## config.mk

```make
export PLATFORM = ihp-sg13g2
export DESIGN_NAME = reg_array_seq_flat
export DESIGN_NICKNAME = d
export VERILOG_FILES = /design/src/rtl/reg_array_seq_if.sv /design/src/rtl/reg_array_seq.sv /design/src/flat_wrapper.sv
export SDC_FILE = /design/constraint.sdc
export NUM_CORES = 1
export LEC_CHECK = 0
export ABC_AREA = 1
export BUFFER_PORTS_ARGS = -buffer_cell sg13g2_buf_2
export CORE_UTILIZATION = 40
export CTS_CLUSTER_DIAMETER = 40
export DETAILED_ROUTE_END_ITERATION = 16
export PLACE_DENSITY = 0.58
export SYNTH_ARGS = -nofsm -noshare
export SYNTH_HDL_FRONTEND = slang
export SYNTH_SLANG_ARGS = --single-unit
```

## constraint.sdc

```tcl
create_clock -name clk -period 1.8 [get_ports clk]
set_input_delay 0.18 -clock clk [delete_from_list [all_inputs] [get_ports clk]]
set_output_delay 0.18 -clock clk [all_outputs]
set_load 0.05 [all_outputs]
```

## src/rtl/reg_array_seq_if.sv

```systemverilog
// Interface between the register-array sequencer and its surroundings.
// master : the sequencer (drives strobes, command, valid, busy, done)
// slave  : layer controller / buffer / FIFO / PE side
//   i_start, i_num_rows, i_base_addr, i_stride, i_fifo_en : pass setup
//   o_buf_rd_en, o_buf_rd_addr                            : input-buffer read
//   o_fifo_rd_en                                          : line-FIFO pop
//   o_reg_array_cmd                                       : 00 BUFIN 01 SHIFT 10 FIFOI 11 HOLD
//   o_pe_valid / i_pe_ready                               : PE handshake
//   o_busy, o_done                                        : pass status
interface reg_array_seq_if #(
    parameter int ROWS_W = 8,
    parameter int AW     = 10
);
    logic              i_start;
    logic [ROWS_W-1:0] i_num_rows;
    logic [AW-1:0]     i_base_addr;
    logic [1:0]        i_stride;
    logic              i_fifo_en;
    logic              o_buf_rd_en;
    logic [AW-1:0]     o_buf_rd_addr;
    logic              o_fifo_rd_en;
    logic [1:0]        o_reg_array_cmd;
    logic              o_pe_valid;
    logic              i_pe_ready;
    logic              o_busy;
    logic              o_done;

    modport master (
        input  i_start, i_num_rows, i_base_addr, i_stride, i_fifo_en, i_pe_ready,
        output o_buf_rd_en, o_buf_rd_addr, o_fifo_rd_en, o_reg_array_cmd,
               o_pe_valid, o_busy, o_done
    );

    modport slave (
        output i_start, i_num_rows, i_base_addr, i_stride, i_fifo_en, i_pe_ready,
        input  o_buf_rd_en, o_buf_rd_addr, o_fifo_rd_en, o_reg_array_cmd,
               o_pe_valid, o_busy, o_done
    );
endinterface

```

## src/rtl/reg_array_seq.sv

```systemverilog
// Register-array sequencer. For each row of a pass: fetch the row (buffer
// read or FIFO pop), load it into the array, then present KSIZE kernel-column
// positions to the PEs with a one-element shift between positions.
// Ports:
//   clk, rst_n : clock, asynchronous active-low reset
//   bus        : reg_array_seq_if master (setup, read strobes, array command,
//                PE valid/ready handshake, busy/done status)
// All outputs are decoded from registered state; address and indices are
// registers.
module reg_array_seq #(
    parameter int KSIZE  = 3,
    parameter int ROWS_W = 8,
    parameter int AW     = 10
) (
    input  logic            clk,
    input  logic            rst_n,
    reg_array_seq_if.master bus
);
    localparam int KW = (KSIZE > 1) ? $clog2(KSIZE) : 1;

    localparam logic [1:0] CMD_BUFIN = 2'b00;
    localparam logic [1:0] CMD_SHIFT = 2'b01;
    localparam logic [1:0] CMD_FIFOI = 2'b10;
    localparam logic [1:0] CMD_HOLD  = 2'b11;

    localparam logic [KW-1:0]     K_LAST = KW'(KSIZE - 1);
    localparam logic [ROWS_W-1:0] R_FIFO = ROWS_W'(KSIZE);

    typedef enum logic [2:0] {
        S_IDLE, S_FETCH, S_LOAD, S_EMIT, S_SHIFT, S_DONE
    } state_t;

    state_t            state, state_nxt;
    logic [ROWS_W-1:0] r_idx;
    logic [ROWS_W-1:0] num_rows;
    logic [KW-1:0]     k_idx;
    logic [AW-1:0]     addr;
    logic [1:0]        stride_eff;
    logic              fifo_en;

    logic from_fifo;
    logic last_pos;
    logic last_row;

    // The first KSIZE rows always come from the buffer: the line FIFO only
    // holds rows that earlier passes through the array have already seen.
    assign from_fifo = fifo_en && (r_idx >= R_FIFO);
    assign last_pos  = (k_idx == K_LAST);
    assign last_row  = ((r_idx + ROWS_W'(1)) == num_rows);

    always_ff @(posedge clk or negedge rst_n) begin
        if (!rst_n) state <= S_IDLE;
        else        state <= state_nxt;
    end

    always_ff @(posedge clk or negedge rst_n) begin
        if (!rst_n) begin
            r_idx      <= '0;
            k_idx      <= '0;
            addr       <= '0;
            num_rows   <= '0;
            stride_eff <= 2'd1;
            fifo_en    <= 1'b0;
        end else begin
            case (state)
                S_IDLE: begin
                    if (bus.i_start) begin
                        r_idx      <= '0;
                        k_idx      <= '0;
                        addr       <= bus.i_base_addr;
                        num_rows   <= bus.i_num_rows;
                        stride_eff <= (bus.i_stride == 2'd0) ? 2'd1 : bus.i_stride;
                        fifo_en    <= bus.i_fifo_en;
                    end
                end
                S_EMIT: begin
                    // Address advances every row (FIFO rows included) so it
                    // always equals base + r*stride, wrapping modulo 2^AW.
                    if (bus.i_pe_ready && last_pos && !last_row) begin
                        r_idx <= r_idx + ROWS_W'(1);
                        k_idx <= '0;
                        addr  <= addr + AW'(stride_eff);
                    end
                end
                S_SHIFT: k_idx <= k_idx + KW'(1);
                default: ;
            endcase
        end
    end

    always_comb begin
        state_nxt           = state;
        bus.o_reg_array_cmd = CMD_HOLD;
        bus.o_buf_rd_en     = 1'b0;
        bus.o_fifo_rd_en    = 1'b0;
        bus.o_buf_rd_addr   = addr;
        bus.o_pe_valid      = 1'b0;
        bus.o_busy          = (state != S_IDLE);
        bus.o_done          = 1'b0;
        case (state)
            S_IDLE: begin
                if (bus.i_start)
                    state_nxt = (bus.i_num_rows == '0) ? S_DONE : S_FETCH;
            end
            S_FETCH: begin
                bus.o_buf_rd_en  = !from_fifo;
                bus.o_fifo_rd_en = from_fifo;
                state_nxt        = S_LOAD;
            end
            S_LOAD: begin
                bus.o_reg_array_cmd = from_fifo ? CMD_FIFOI : CMD_BUFIN;
                state_nxt           = S_EMIT;
            end
            S_EMIT: begin
                bus.o_pe_valid = 1'b1;
                if (bus.i_pe_ready) begin
                    if (!last_pos)     state_nxt = S_SHIFT;
                    else if (last_row) state_nxt = S_DONE;
                    else               state_nxt = S_FETCH;
                end
            end
            S_SHIFT: begin
                bus.o_reg_array_cmd = CMD_SHIFT;
                state_nxt           = S_EMIT;
            end
            S_DONE: begin
                bus.o_done = 1'b1;
                state_nxt  = S_IDLE;
            end
            default: state_nxt = S_IDLE;
        endcase
    end
endmodule

```

## src/flat_wrapper.sv

```systemverilog
// flat-port wrapper written by rule: the top's interface ports become plain ports
module reg_array_seq_flat 
#(
    parameter int KSIZE  = 3,
    parameter int ROWS_W = 8,
    parameter int AW     = 10
)
  (clk, rst_n, bus_i_start, bus_i_num_rows, bus_i_base_addr, bus_i_stride, bus_i_fifo_en, bus_i_pe_ready, bus_o_buf_rd_en, bus_o_buf_rd_addr, bus_o_fifo_rd_en, bus_o_reg_array_cmd, bus_o_pe_valid, bus_o_busy, bus_o_done);
  reg_array_seq_if #(.ROWS_W(ROWS_W), .AW(AW)) bus_i ();
  input  logic clk;
  input  logic rst_n;
  input wire logic [$bits(bus_i.i_start)-1:0] bus_i_start;
  input wire logic [$bits(bus_i.i_num_rows)-1:0] bus_i_num_rows;
  input wire logic [$bits(bus_i.i_base_addr)-1:0] bus_i_base_addr;
  input wire logic [$bits(bus_i.i_stride)-1:0] bus_i_stride;
  input wire logic [$bits(bus_i.i_fifo_en)-1:0] bus_i_fifo_en;
  input wire logic [$bits(bus_i.i_pe_ready)-1:0] bus_i_pe_ready;
  output wire logic [$bits(bus_i.o_buf_rd_en)-1:0] bus_o_buf_rd_en;
  output wire logic [$bits(bus_i.o_buf_rd_addr)-1:0] bus_o_buf_rd_addr;
  output wire logic [$bits(bus_i.o_fifo_rd_en)-1:0] bus_o_fifo_rd_en;
  output wire logic [$bits(bus_i.o_reg_array_cmd)-1:0] bus_o_reg_array_cmd;
  output wire logic [$bits(bus_i.o_pe_valid)-1:0] bus_o_pe_valid;
  output wire logic [$bits(bus_i.o_busy)-1:0] bus_o_busy;
  output wire logic [$bits(bus_i.o_done)-1:0] bus_o_done;
  assign bus_i.i_start = bus_i_start;
  assign bus_i.i_num_rows = bus_i_num_rows;
  assign bus_i.i_base_addr = bus_i_base_addr;
  assign bus_i.i_stride = bus_i_stride;
  assign bus_i.i_fifo_en = bus_i_fifo_en;
  assign bus_i.i_pe_ready = bus_i_pe_ready;
  assign bus_o_buf_rd_en = bus_i.o_buf_rd_en;
  assign bus_o_buf_rd_addr = bus_i.o_buf_rd_addr;
  assign bus_o_fifo_rd_en = bus_i.o_fifo_rd_en;
  assign bus_o_reg_array_cmd = bus_i.o_reg_array_cmd;
  assign bus_o_pe_valid = bus_i.o_pe_valid;
  assign bus_o_busy = bus_i.o_busy;
  assign bus_o_done = bus_i.o_done;
  reg_array_seq #(.KSIZE(KSIZE), .ROWS_W(ROWS_W), .AW(AW)) u_core (.clk(clk), .rst_n(rst_n), .bus(bus_i));
endmodule
```

Yosys cells after proc, flatten, opt, wreduce, memory -nomap -nowiden
Cells that the tools add are included.
- add/sub/neg operators: 3
- magnitude comparators: 1
- equal/unequal tests: 10
- muxes and demuxes: 22
- reduce and logical (&&, ||, !) cells: 16
- operators by type and width (operator ; count):
    10-bit two-way mux ; 2
    10-bit one-hot mux with 2 select lines ; 1
    8-bit two-way mux ; 2
    8-bit one-hot mux with 2 select lines ; 1
    3-bit two-way mux ; 5
    3-bit one-hot mux with 4 select lines ; 1
    10-bit by 2-bit adder with 10-bit output ; 1
    8-bit by 1-bit adder with 8-bit output, second input constant ; 1
    8-bit equality test ; 1
    8-bit by 2-bit greater-or-equal comparator with 1-bit output, second input constant ; 1
    8-bit zero test ; 1
    2-bit two-way mux ; 4
    3-bit by 2-bit equality test with 1-bit output, second input constant ; 2
    3-bit equality test, second input constant ; 2
    2-bit one-hot mux with 3 select lines ; 1
    3-bit AND reduction ; 2
    3-bit nonzero test ; 2
    1-bit two-way mux ; 4
    2-bit inequality test, second input constant ; 2
    2-bit one-hot mux with 2 select lines ; 1
    2-bit AND reduction ; 2
    3-bit by 1-bit equality test with 1-bit output, second input constant ; 1
    1-bit logical AND ; 3
    3-bit zero test ; 1
    7 further kinds ; 8
- register bits: 34
- input port bits: 25
- output and inout port bits: 17
- logic and storage cells: 59

Logic depth before layout (Yosys ltp)
Gate-level depths: netlist of run 1.
- depth after elaboration: 6
- gate-level depth with buffers: 18
- depth with buffers taken out: 16

Least setup slack after synthesis of run 1
Ideal clock, no wire load.
- kind: register to register
- start: register u_core.state[0]
- end: register u_core.addr[2] (netlist: u_core.bus.o_buf_rd_addr[2])
- library setup time: 121 ps
- arrival: 1440 ps
- required time: 1679 ps
- path slack: 239 ps
- cell stages (with the launch flop): 10
- buffers on the path: 1
- clock period less this slack: 1561 ps
- cell sequence: dfrbpq_1 > nor2_1 > nand2_1 > nor2_1 > a21oi_1 > inv_1 > nand2_2 > buf_8 > nand2_2 > nand2_1
- cells in the longest elaborated chain, start to end: 3
- elaborated cells on any way between the ends: 7
- those cells by class: eq/ne (3); mux (1); reduce/logical (3)
- RTL lines (item ; line ; text):
    start, declared ; reg_array_seq.sv:33 ; state_t state, state_nxt;
    start signal, assigned ; reg_array_seq.sv:53 ; else state <= state_nxt;
    3-bit by 2-bit equality test with 1-bit output / 3-bit zero test (equally long branches) ; reg_array_seq.sv:65 ; case (state)
    2-bit by 1-bit inequality test with 1-bit output (no line), or another cell as far along ; -- ;
    3-bit AND reduction (no line) ; -- ;
    end signal, assigned ; reg_array_seq.sv:70 ; addr <= bus.i_base_addr;
    end signal, assigned ; reg_array_seq.sv:82 ; addr <= addr + AW'(stride_eff);
    end, declared ; reg_array_seq.sv:37 ; logic [AW-1:0] addr;
Several ways; a longest one is shown, not always the timed one.
A chain may end at the register's enable or synchronous reset.

Final worst setup path of run 1
- start: register u_core.r_idx[0]
- end: register u_core.addr[9] (netlist: u_core.bus.o_buf_rd_addr[9])
- cells in the longest elaborated chain, start to end: 6
- RTL lines (item ; line ; text):
    start, declared ; reg_array_seq.sv:34 ; logic [ROWS_W-1:0] r_idx;
    start signal, assigned ; reg_array_seq.sv:80 ; r_idx <= r_idx + ROWS_W'(1);
    8-bit by 1-bit adder with 8-bit output ; reg_array_seq.sv:49 ; assign last_row = ((r_idx + ROWS_W'(1)) == num_rows);
    8-bit equality test ; reg_array_seq.sv:49 ;
    1-bit zero test ; reg_array_seq.sv:79 ; if (bus.i_pe_ready && last_pos && !last_row) begin
    1-bit logical AND ; reg_array_seq.sv:79 ;
    2-bit by 1-bit inequality test with 1-bit output (no line) ; -- ;
    3-bit AND reduction (no line) ; -- ;
Every way passes these cells.

==> run_results.csv, run 1 <==
group,metric,value,unit
timing,setup_tns,0,ps
yosys,syn_inst,278,
drt,route.detailed.drc,0,
final_layout,layout.nets,366,
yosys,ys_warn_count,1,
yosys,synth.avg_cell_area,13.67,µm²
timing,period_share,94.02,%
timing,period_minus_slack,1692,ps
clocking,cts_max_level,3,
yosys,synth_area_leader_cell,"dfrbpq_1",
place,port_buffers,41,
setup_path,crit_top_cell,"nand2_1",
yosys,synthTopCellsByArea,"dfrbpq_1, nand2_1, nand3_1",
drt,viasPerCell,5.452,
drt,firstDrtPassIters,4,
timing,rsz0062_at_grt,"true",
setup_path,cp_max_fo,8,
run,maxCapViolCount,0,
drt,wl_metal3,3167,µm
pwr,cellPowerDensity,762.4,nW/µm²
setup_path,critPathTopFamily,"simple AND/OR/NAND/NOR gates",
final_layout,fillers,595,
clocking,cts_sinks,34,
final_layout,area.growth.synth_to_final,15.19,%
setup_path,cp.required,1910,ps
yosys,ys_seq_area_share,43.84,%
place,hpwl,5830,µm
die,taps,0,
grt,antenna_found_initial,0,
clocking,path_clk_slew,40,ps
setup_path,slowest_stage,"dfrbpq_2",
yosys,synth-main-ff-cell,"dfrbpq_1",
yosys,synth_top_cell_area_share,43.84,%
grt,grt_max_degree,9,
min_path,hold_start,"bus_i_stride[0]",
setup_path,cp.buffers_inverters,1,
setup_path,crit_start,"u_core.r_idx[0]",
die,start_util,41.47,%
timing,worst_slew_pin_slew,253.3,ps
yosys,syn_nets,303,
timing,fmax,590.9,MHz
pwr,p_leak,308.9,nW
drt,wl,7232,µm
pwr,ir_drop,9.595,mV
drt,ant_nets,0,
setup_path,reg2reg_from,"u_core.r_idx[0]",
yosys,syn_area,3799,µm²
grt,grt_usage,6.038,%
drt,via_count,1881,
setup_path,crit_arrival,1800,ps
drt,wl_per_cell,20.96,µm
drt,drt-initial-drc-count,91,
yosys,ys_ff_latch,34,
setup_path,critPathLaunchType,"flop",
final_layout,design_area,4376,µm²
die,core-area,9163,µm²
die,die_w,132.5,µm
die,rows,25,
timing,setup_viol,0,
place,dpl_cell_area,4199,µm²
drt,wl_metal2,4002,µm
timing,fin_ws,107.6,ps
yosys,synth_most_common_cell,"nand2_1",
die,dieArea,17550,µm²
timing,slew_violations,0,
die,die_h,132.5,µm
final_layout,antenna_cells,0,
setup_path,cp-end-kind,"flop",
grt,grt_pass1_vias,2028,
clocking,numCtsBuffers,9,
clocking,cts_tree,"built",
timing,hold_viol,0,
outcome,status,"finished clean",
place,dp_worst_setup_slack,67.92,ps
clocking,clockRootBuffer,"buf_4",
yosys,synth_common_cells,"nand2_1, dfrbpq_1, nand3_1",
timing,fin_worst_skew,5.097,ps
grt,grt_pass1_wl,11940,µm
timing,max-slew-margin-rel,89.90,%
clocking,cts_hold_buf,0,
setup_path,crit_type,"reg -> reg",
timing,drv_fanout,0,
setup_path,worstPathCellList,"nand3_1, nor2_2, nand3_1, nand3b_1, nand2_1, nand2b_1, nand2_1, nand2_1, nand2_2, nand2_2, nand2_2, buf_2, nand2_1, nand2_1",
grt,grt_overflow,0,
place,gp_congestion,0.5028,
die,ios,42,
final_layout,post_route_cells_drive_above_1_share,20.29,%
timing,whs,94.97,ps
drt,routed-wl-metal4,62,µm
min_path,hp-class,"in -> reg",
clocking,clkLatencyLatePin,220,ps
clocking,clockBufferDepth,2,
setup_path,cpPeakStageDelay,240,ps
yosys,ys_types,22,
-- placed cells by master (no fill, tap or decap), types with 2 or more instances in the layout --
cell / synthesis / layout
nand2_1: 77 / 76
buf_2: 0 / 43
inv_1: 26 / 32
dfrbpq_1: 34 / 32
nand3_1: 29 / 29
nor2_1: 22 / 22
o21ai_1: 17 / 17
buf_1: 5 / 17
nand2_2: 13 / 14
buf_4: 1 / 10
nand2b_1: 9 / 9
a21oi_1: 9 / 9
xnor2_1: 6 / 6
mux2_1: 6 / 6
nor3_1: 5 / 5
nand4_1: 5 / 5
xor2_1: 3 / 3
nand3b_1: 2 / 2
nor2b_1: 2 / 2
nor4_1: 2 / 2
dfrbpq_2: 0 / 2
-- power by group --
group          switching (mW)  internal, mW
combinational           0.893         0.475
sequential              0.166          1.43
clock                   0.182         0.193
total                    1.24          2.09
-- area by class of cell --
| cell class | count | area (µm²) | share of cell area (%) |
|---|---|---|---|
| flip-flops and latches | 34 | 1669 | 38.14 |
| inverters | 26 | 141.5 | 3.234 |
| repair buffers | 61 | 528.0 | 12.06 |
| clock buffers | 9 | 130.6 | 2.985 |
| multi-input cells | 209 | 1874 | 42.83 |
| clock inverters | 6 | 32.66 | 0.7463 |
-- final timing paths --
kind                                          endpoint  slack [ps]  cells after the start
hold reg to reg                        u_core.k_idx[1]         300                      2
setup reg to reg           u_core.bus.o_buf_rd_addr[9]         110                     14
min in group asynchronous  u_core.bus.o_buf_rd_addr[9]         200                      1
max in group asynchronous           u_core.num_rows[0]        1120                      3
setup / recovery           u_core.bus.o_buf_rd_addr[9]         110                     14
hold / removal                    u_core.stride_eff[0]          90                      2
-- through the flow --
stage / total power, mW / util, % / cells
5_1_grt: 3.561 / 47.76 / 345
3_3_place_gp: 2.976 / 45.82 / 329
3_5_place_dp: 2.982 / 45.82 / 329
2_1_floorplan: 2.627 / - / 278
4_1_cts: 3.364 / 47.60 / 344
6_report: 3.336 / 47.76 / 345
-- sequential cells by signal (all words and copies together), names as in the netlist --
| signal | count |
|---|---|
| u_core.fifo_en | 1 |
| u_core.num_rows | 8 |
| u_core.state | 3 |
| u_core.bus.o_buf_rd_addr | 10 |
| u_core.r_idx | 8 |
| u_core.stride_eff | 2 |
| u_core.k_idx | 2 |
-- metal layers --
metal | track usage [%] | up-vias | part of all wire, %
Metal3 | 9.790 | 12 | 44
Metal2 | 14.99 | 810 | 55
Metal4 | 0 | 0 | 0.86
Metal1 | - | 1059 | -
Metal5 | 0 | - | 0
-- logic make-up (layout without fill, tap and decap cells) --
| family | count (synthesis) | count (layout) | synth area share [%] |
|---|---|---|---|
| AND/OR/NAND/NOR | 167 | 167 | 36.34 |
| AO/OA/AOI/OAI | 27 | 27 | 6.590 |
| buffers and inverters | 35 | 102 | 6.925 |
| XOR/XNOR | 9 | 9 | 3.438 |
| flip-flops | 34 | 34 | 43.84 |
| multiplexers | 6 | 6 | 2.865 |
-- timing repair --
item                       in CTS  in global routing
setup endpoints to repair       0                 16
gates resized for setup         0                  3
setup buffers                   0                  1
(Power assumes the default switching activity.)
==> run 2, diff against run 1 <==
--- a/config.mk
+++ b/config.mk
@@ -10,7 +10,6 @@
 export CORE_UTILIZATION = 40
 export CTS_CLUSTER_DIAMETER = 40
 export DETAILED_ROUTE_END_ITERATION = 16
-export PLACE_DENSITY = 0.58
 export SYNTH_ARGS = -nofsm -noshare
 export SYNTH_HDL_FRONTEND = slang
 export SYNTH_SLANG_ARGS = --single-unit
==> run 2 against run 1 <==
Net effect:
- clock power increased by 2%
- clock skew about the same
- non-clock buffer count increased by 3
- largest power group unchanged
- cell count increased by 0.87%
- largest cell class unchanged
- critical endpoint is now u_core.r_idx[3]
==> run_results.csv, run 2 (synthesized netlist as in run 1, its figures left out) <==
group,metric,value,unit
timing,setup_tns,0,ps
final_layout,area.growth.synth_to_final,16.00,%
outcome,status,"finished clean",
drt,ant_nets,0,
pwr,seqPwrFrac,46.8,%
die,dieArea,17550,µm²
pwr,power,3.390,mW
pwr,ir_drop,9.358,mV
final_layout,antenna_cells,0,
setup_path,crit_type,"reg -> reg",
drt,wl_per_cell,21.78,µm
clocking,cts_tree,"built",
run,maxCapViolCount,0,
timing,setup_viol,0,
final_layout,largest_register_ffs,10,
final_layout,layout_commonest_cell,"nand2_1",
final_layout,post_route_cells_drive_above_1_share,19.54,%
die,ios,42,
min_path,hold-path-endpoint,"u_core.stride_eff[0]",
place,gp_congestion,0.4959,
drt,viasPerCell,5.606,
timing,fin_worst_skew,4.859,ps
timing,fmax,611.6,MHz
min_path,min_delay_path_depth,2,
place,dpl_cell_area,4240,µm²
drt,via_count,1951,
timing,max-slew-margin-rel,89.22,%
drt,wl,7580,µm
final_layout,layout.nets,369,
die,taps,0,
min_path,hold_start,"bus_i_stride[0]",
die,rows,25,
pwr,internal_power,2.122,mW
timing,slew_violations,0,
grt,grt_pass1_wl,12240,µm
drt,route.detailed.drc,0,
timing,period_minus_slack,1635,ps
grt,grt_max_degree,9,
timing,worst_slew_pin_slew,270.2,ps
clocking,cts_sinks,34,
drt,drt-initial-drc-count,94,
clocking,clockBufferDepth,2,
drt,firstDrtPassIters,4,
clocking,cts_max_level,3,
die,die_h,132.5,µm
setup_path,regToRegSetupSlack,160,ps
setup_path,cp.required,1910,ps
grt,antenna_found_initial,0,
final_layout,design_area,4407,µm²
setup_path,cp_max_fo,8,
die,start_util,41.47,%
die,core-area,9163,µm²
clocking,path_clk_slew,40,ps
grt,grt_overflow,0,
clocking,numCtsBuffers,9,
setup_path,critPathLaunchType,"flop",
min_path,hp-class,"in -> reg",
timing,whs,90.17,ps
timing,period_share,90.84,%
timing,hold_viol,0,
pwr,switching_power,1.268,mW
place,hpwl,6124,µm
timing,drv_fanout,0,
clocking,clkLatencyLatePin,230,ps
setup_path,reg2reg_from,"u_core.r_idx[1]",
pwr,clock_power_share,11.3,%
clocking,clockRootBuffer,"buf_4",
grt,grt_usage,6.339,%
final_layout,mostFrequentLayoutCells,"nand2_1, buf_2, dfrbpq_1",
pwr,combPwrFrac,41.8,%
setup_path,r2r-end,"u_core.r_idx[3]",
grt,grt_pass1_vias,2024,
pwr,p_leak,314.7,nW
pwr,swShare,37.40,%
pwr,cellPowerDensity,769.1,nW/µm²
place,port_buffers,41,
setup_path,r2r_cells,14,
setup_path,cp-end-kind,"flop",
setup_path,crit_arrival,1750,ps
die,die_w,132.5,µm
## run 2: cell count changes in the layout (fill, tap and decap cells not counted), sizes merged
cell	change
buf	+3
## run 2: worst max-delay path by stage
stage	startpoint	slack, ps	to
floorplan	u_core.state[0]	240	u_core.bus.o_buf_rd_addr[2]
CTS	u_core.r_idx[0]	120	u_core.r_idx[3]
detailed placement	u_core.r_idx[0]	140	u_core.r_idx[3]
global placement	u_core.r_idx[0]	220	u_core.r_idx[6]
global route	u_core.r_idx[1]	-1	u_core.r_idx[3]
finish	u_core.r_idx[1]	160	u_core.r_idx[3]
## run 2: area by class of cell
type / instances / area (µm²)
multi-input cells: 209 / 1871
repair buffers: 64 / 564.3
fillers: 564 / 4756
inverters: 26 / 141.5
flip-flops and latches: 34 / 1667
clock inverters: 6 / 32.66
clock buffers: 9 / 130.6
## run 2: critical path: stages (launching register included)
cell	delay, ps
dfrbpq_1	250
nand3_1	200
nor2_2	110
nand3_1	140
nand3b_1	170
nand2_1	70
nand2b_1	60
nand2_1	40
nand2_1	60
nand2_2	50
nand2_2	70
nand2_2	70
buf_4	140
nand2_1	70
nand2_1	40
## run 2: power groups by stage
| stage | clock network (mW) | registers, mW | logic (mW) |
|---|---|---|---|
| 2_1_floorplan | 0 | 1.71 | 0.914 |
| 4_1_cts | 0.398 | 1.59 | 1.43 |
| 3_3_place_gp | 0 | 1.59 | 1.42 |
| 3_5_place_dp | 0 | 1.60 | 1.42 |
| 5_1_grt | 0.432 | 1.62 | 1.57 |
| 6_report | 0.383 | 1.59 | 1.42 |
## run 2: what timing repair did
action                     4_1_cts  5_1_grt
hold buffers                     0        0
setup buffers                    0        0
setup endpoints to repair        0       15
gates resized for setup          0        2
## run 2: per-layer routing
metal	vias up	global-route usage, %	wire (µm)
Metal5	-	0	0
Metal4	0	0	125
Metal3	17	10.27	3485
Metal2	871	15.74	3969
Metal1	1063	-	-
## run 2: through the flow
| step | util [%] | worst slack (ps) | std cells |
|---|---|---|---|
| 2_1_floorplan | - | 239.1 | 278 |
| 3_3_place_gp | 46.28 | 222.0 | 333 |
| 3_5_place_dp | 46.28 | 141.5 | 333 |
| 4_1_cts | 48.06 | 119.0 | 348 |
| 5_1_grt | 48.10 | -1.142 | 348 |
| 6_report | 48.10 | 164.8 | 348 |
==> run 3, diff against run 2 <==
--- a/config.mk
+++ b/config.mk
@@ -7,6 +7,7 @@
 export LEC_CHECK = 0
 export ABC_AREA = 1
 export BUFFER_PORTS_ARGS = -buffer_cell sg13g2_buf_2
+export CORE_MARGIN = 20
 export CORE_UTILIZATION = 40
 export CTS_CLUSTER_DIAMETER = 40
 export DETAILED_ROUTE_END_ITERATION = 16
==> run 3 against run 2 <==
Net effect:
- cell count down 1.1%
- non-clock buffer count fell by 4
- via count decreased by 2.7%
- clock-buffer cell count is the same
- combinational power barely moved
- wire length down 2.9%
- cell area decreased by 0.33%
- clock power is 2% lower
- sequential power barely moved
- flip-flop and latch count is the same
- register-to-register slack better by 30 ps
- critical path depth unchanged
- critical path type unchanged
- highest routed layer unchanged
==> run_results.csv, run 3 (synthesized netlist as in run 1, its figures left out) <==
group,metric,value,unit
pwr,p_leak,317.0,nW
min_path,hp-class,"in -> reg",
timing,setup_tns,0,ps
timing,drv_fanout,0,
drt,ant_nets,0,
place,dpl_cell_area,4222,µm²
grt,grt_overflow,0,
final_layout,layout.nets,365,
timing,period_minus_slack,1607,ps
setup_path,crit_type,"reg -> reg",
final_layout,fillers,561,
timing,fin_worst_skew,5.078,ps
timing,hold_viol,0,
timing,slew_violations,0,
pwr,cellPowerDensity,766.8,nW/µm²
setup_path,critPathLaunchType,"flop",
final_layout,area.growth.synth_to_final,15.62,%
setup_path,cp-end-kind,"flop",
drt,wl_per_cell,21.39,µm
timing,setup_viol,0,
drt,drt-initial-drc-count,92,
drt,wl_metal2,3970,µm
final_layout,multi_input_area,1878,µm²
clocking,path_clk_slew,40,ps
place,port_buffers,41,
die,die_w,137.5,µm
drt,wl_metal3,3268,µm
place,hpwl,6056,µm
timing,rsz0062_at_grt,"false",
drt,firstDrtPassIters,4,
final_layout,post_route_cells_drive_above_1_share,19.77,%
grt,grt_max_degree,9,
place,dp_worst_setup_slack,169.4,ps
timing,worst_slew_pin_slew,309.6,ps
pwr,ir_drop,7.667,mV
die,core-area,9163,µm²
grt,grt_pass1_vias,1922,
timing,period_share,89.29,%
clocking,clockBufferDepth,2,
clocking,cts_tree,"built",
die,die_h,137.5,µm
die,start_util,41.47,%
die,taps,0,
setup_path,cp_max_fo,8,
setup_path,cp.required,1900,ps
outcome,status,"finished clean",
run,maxCapViolCount,0,
grt,antenna_found_initial,0,
clocking,post-cts-setup-buffers,0,
timing,max-slew-margin-rel,87.65,%
final_layout,largest_register_ffs,10,
timing,fin_ws,192.8,ps
drt,via_count,1898,
final_layout,layout_commonest_cell,"nand2_1",
setup_path,crit_arrival,1710,ps
drt,wl,7357,µm
pwr,power,3.368,mW
final_layout,antenna_cells,0,
clocking,clockRootBuffer,"buf_4",
place,gp_congestion,0.5130,
timing,fmax,622.2,MHz
clocking,clkLatencyLatePin,220,ps
grt,grt_pass1_wl,11720,µm
die,dieArea,18900,µm²
grt,grt_usage,5.472,%
drt,route.detailed.drc,0,
final_layout,design_area,4393,µm²
final_layout,mostFrequentLayoutCells,"nand2_1, buf_2, dfrbpq_1",
drt,routed-wl-metal4,118,µm
clocking,numCtsBuffers,9,
final_layout,seq_area,1666,µm²
clocking,cts_sinks,34,
die,rows,25,
die,ios,42,
clocking,cts_max_level,3,
drt,viasPerCell,5.517,
==> run 3: stage by stage <==
step	hold slack (ps)	instances	util, %
detailed placement	292.9	329	46.08
global placement	286.7	329	46.08
global route	83.77	344	47.94
CTS	90.09	344	47.86
finish	99.97	344	47.94
floorplan	261.3	278	-
==> run 3: worst paths after layout <==
check / start / slack, ps / endpoint / depth (start not counted)
setup / recovery: u_core.r_idx[1] / 190 / u_core.r_idx[5] / 14
hold / removal: bus_i_stride[0] / 100 / u_core.stride_eff[0] / 2
setup reg to reg: u_core.r_idx[1] / 190 / u_core.r_idx[5] / 14
hold reg to reg: u_core.r_idx[3] / 300 / u_core.r_idx[3] / 2
max in group asynchronous: rst_n / 1130 / u_core.num_rows[0] / 3
min in group asynchronous: rst_n / 190 / u_core.bus.o_buf_rd_addr[7] / 1
==> run 3: layout make-up <==
cell class	count	share of cell area, %
Multi-Input combinational cell	209	42.75
Sequential cell	34	37.92
Timing Repair Buffer	60	12.39
Inverter	26	3.222
Clock buffer	9	2.974
Clock inverter	6	0.7435
==> run 3: critical path, stage by stage, from the launching register on <==
cell and delay, ps:
dfrbpq_1 250, nand3_1 170, nor2_2 100, nand3_1 120
nand2_1 100, xnor2_1 110, nand2_1 70, nor2_1 60
nand2_1 70, nand2_2 50, nand2_2 100, nand2_2 100
buf_8 100, nand2_1 50, nand2_1 30
==> run 3: power by group <==
group	total [mW]	switching, mW	internal, mW
combinational	1.40	0.903	0.502
sequential	1.59	0.162	1.42
clock	0.377	0.184	0.193
total	3.37	1.25	2.12
==> run 3: timing repair <==
action | CTS | global route
hold buffers | 0 | 0
gates resized for setup | 0 | 1
setup endpoints to repair | 0 | 2
==> run 3: metal layers <==
metal | share of wire (%) | GRT usage, % | vias up
Metal2 | 54 | 13.49 | 824
Metal5 | 0 | 0 | -
Metal3 | 44 | 8.839 | 19
Metal1 | - | - | 1055
Metal4 | 1.6 | 0.1471 | 0
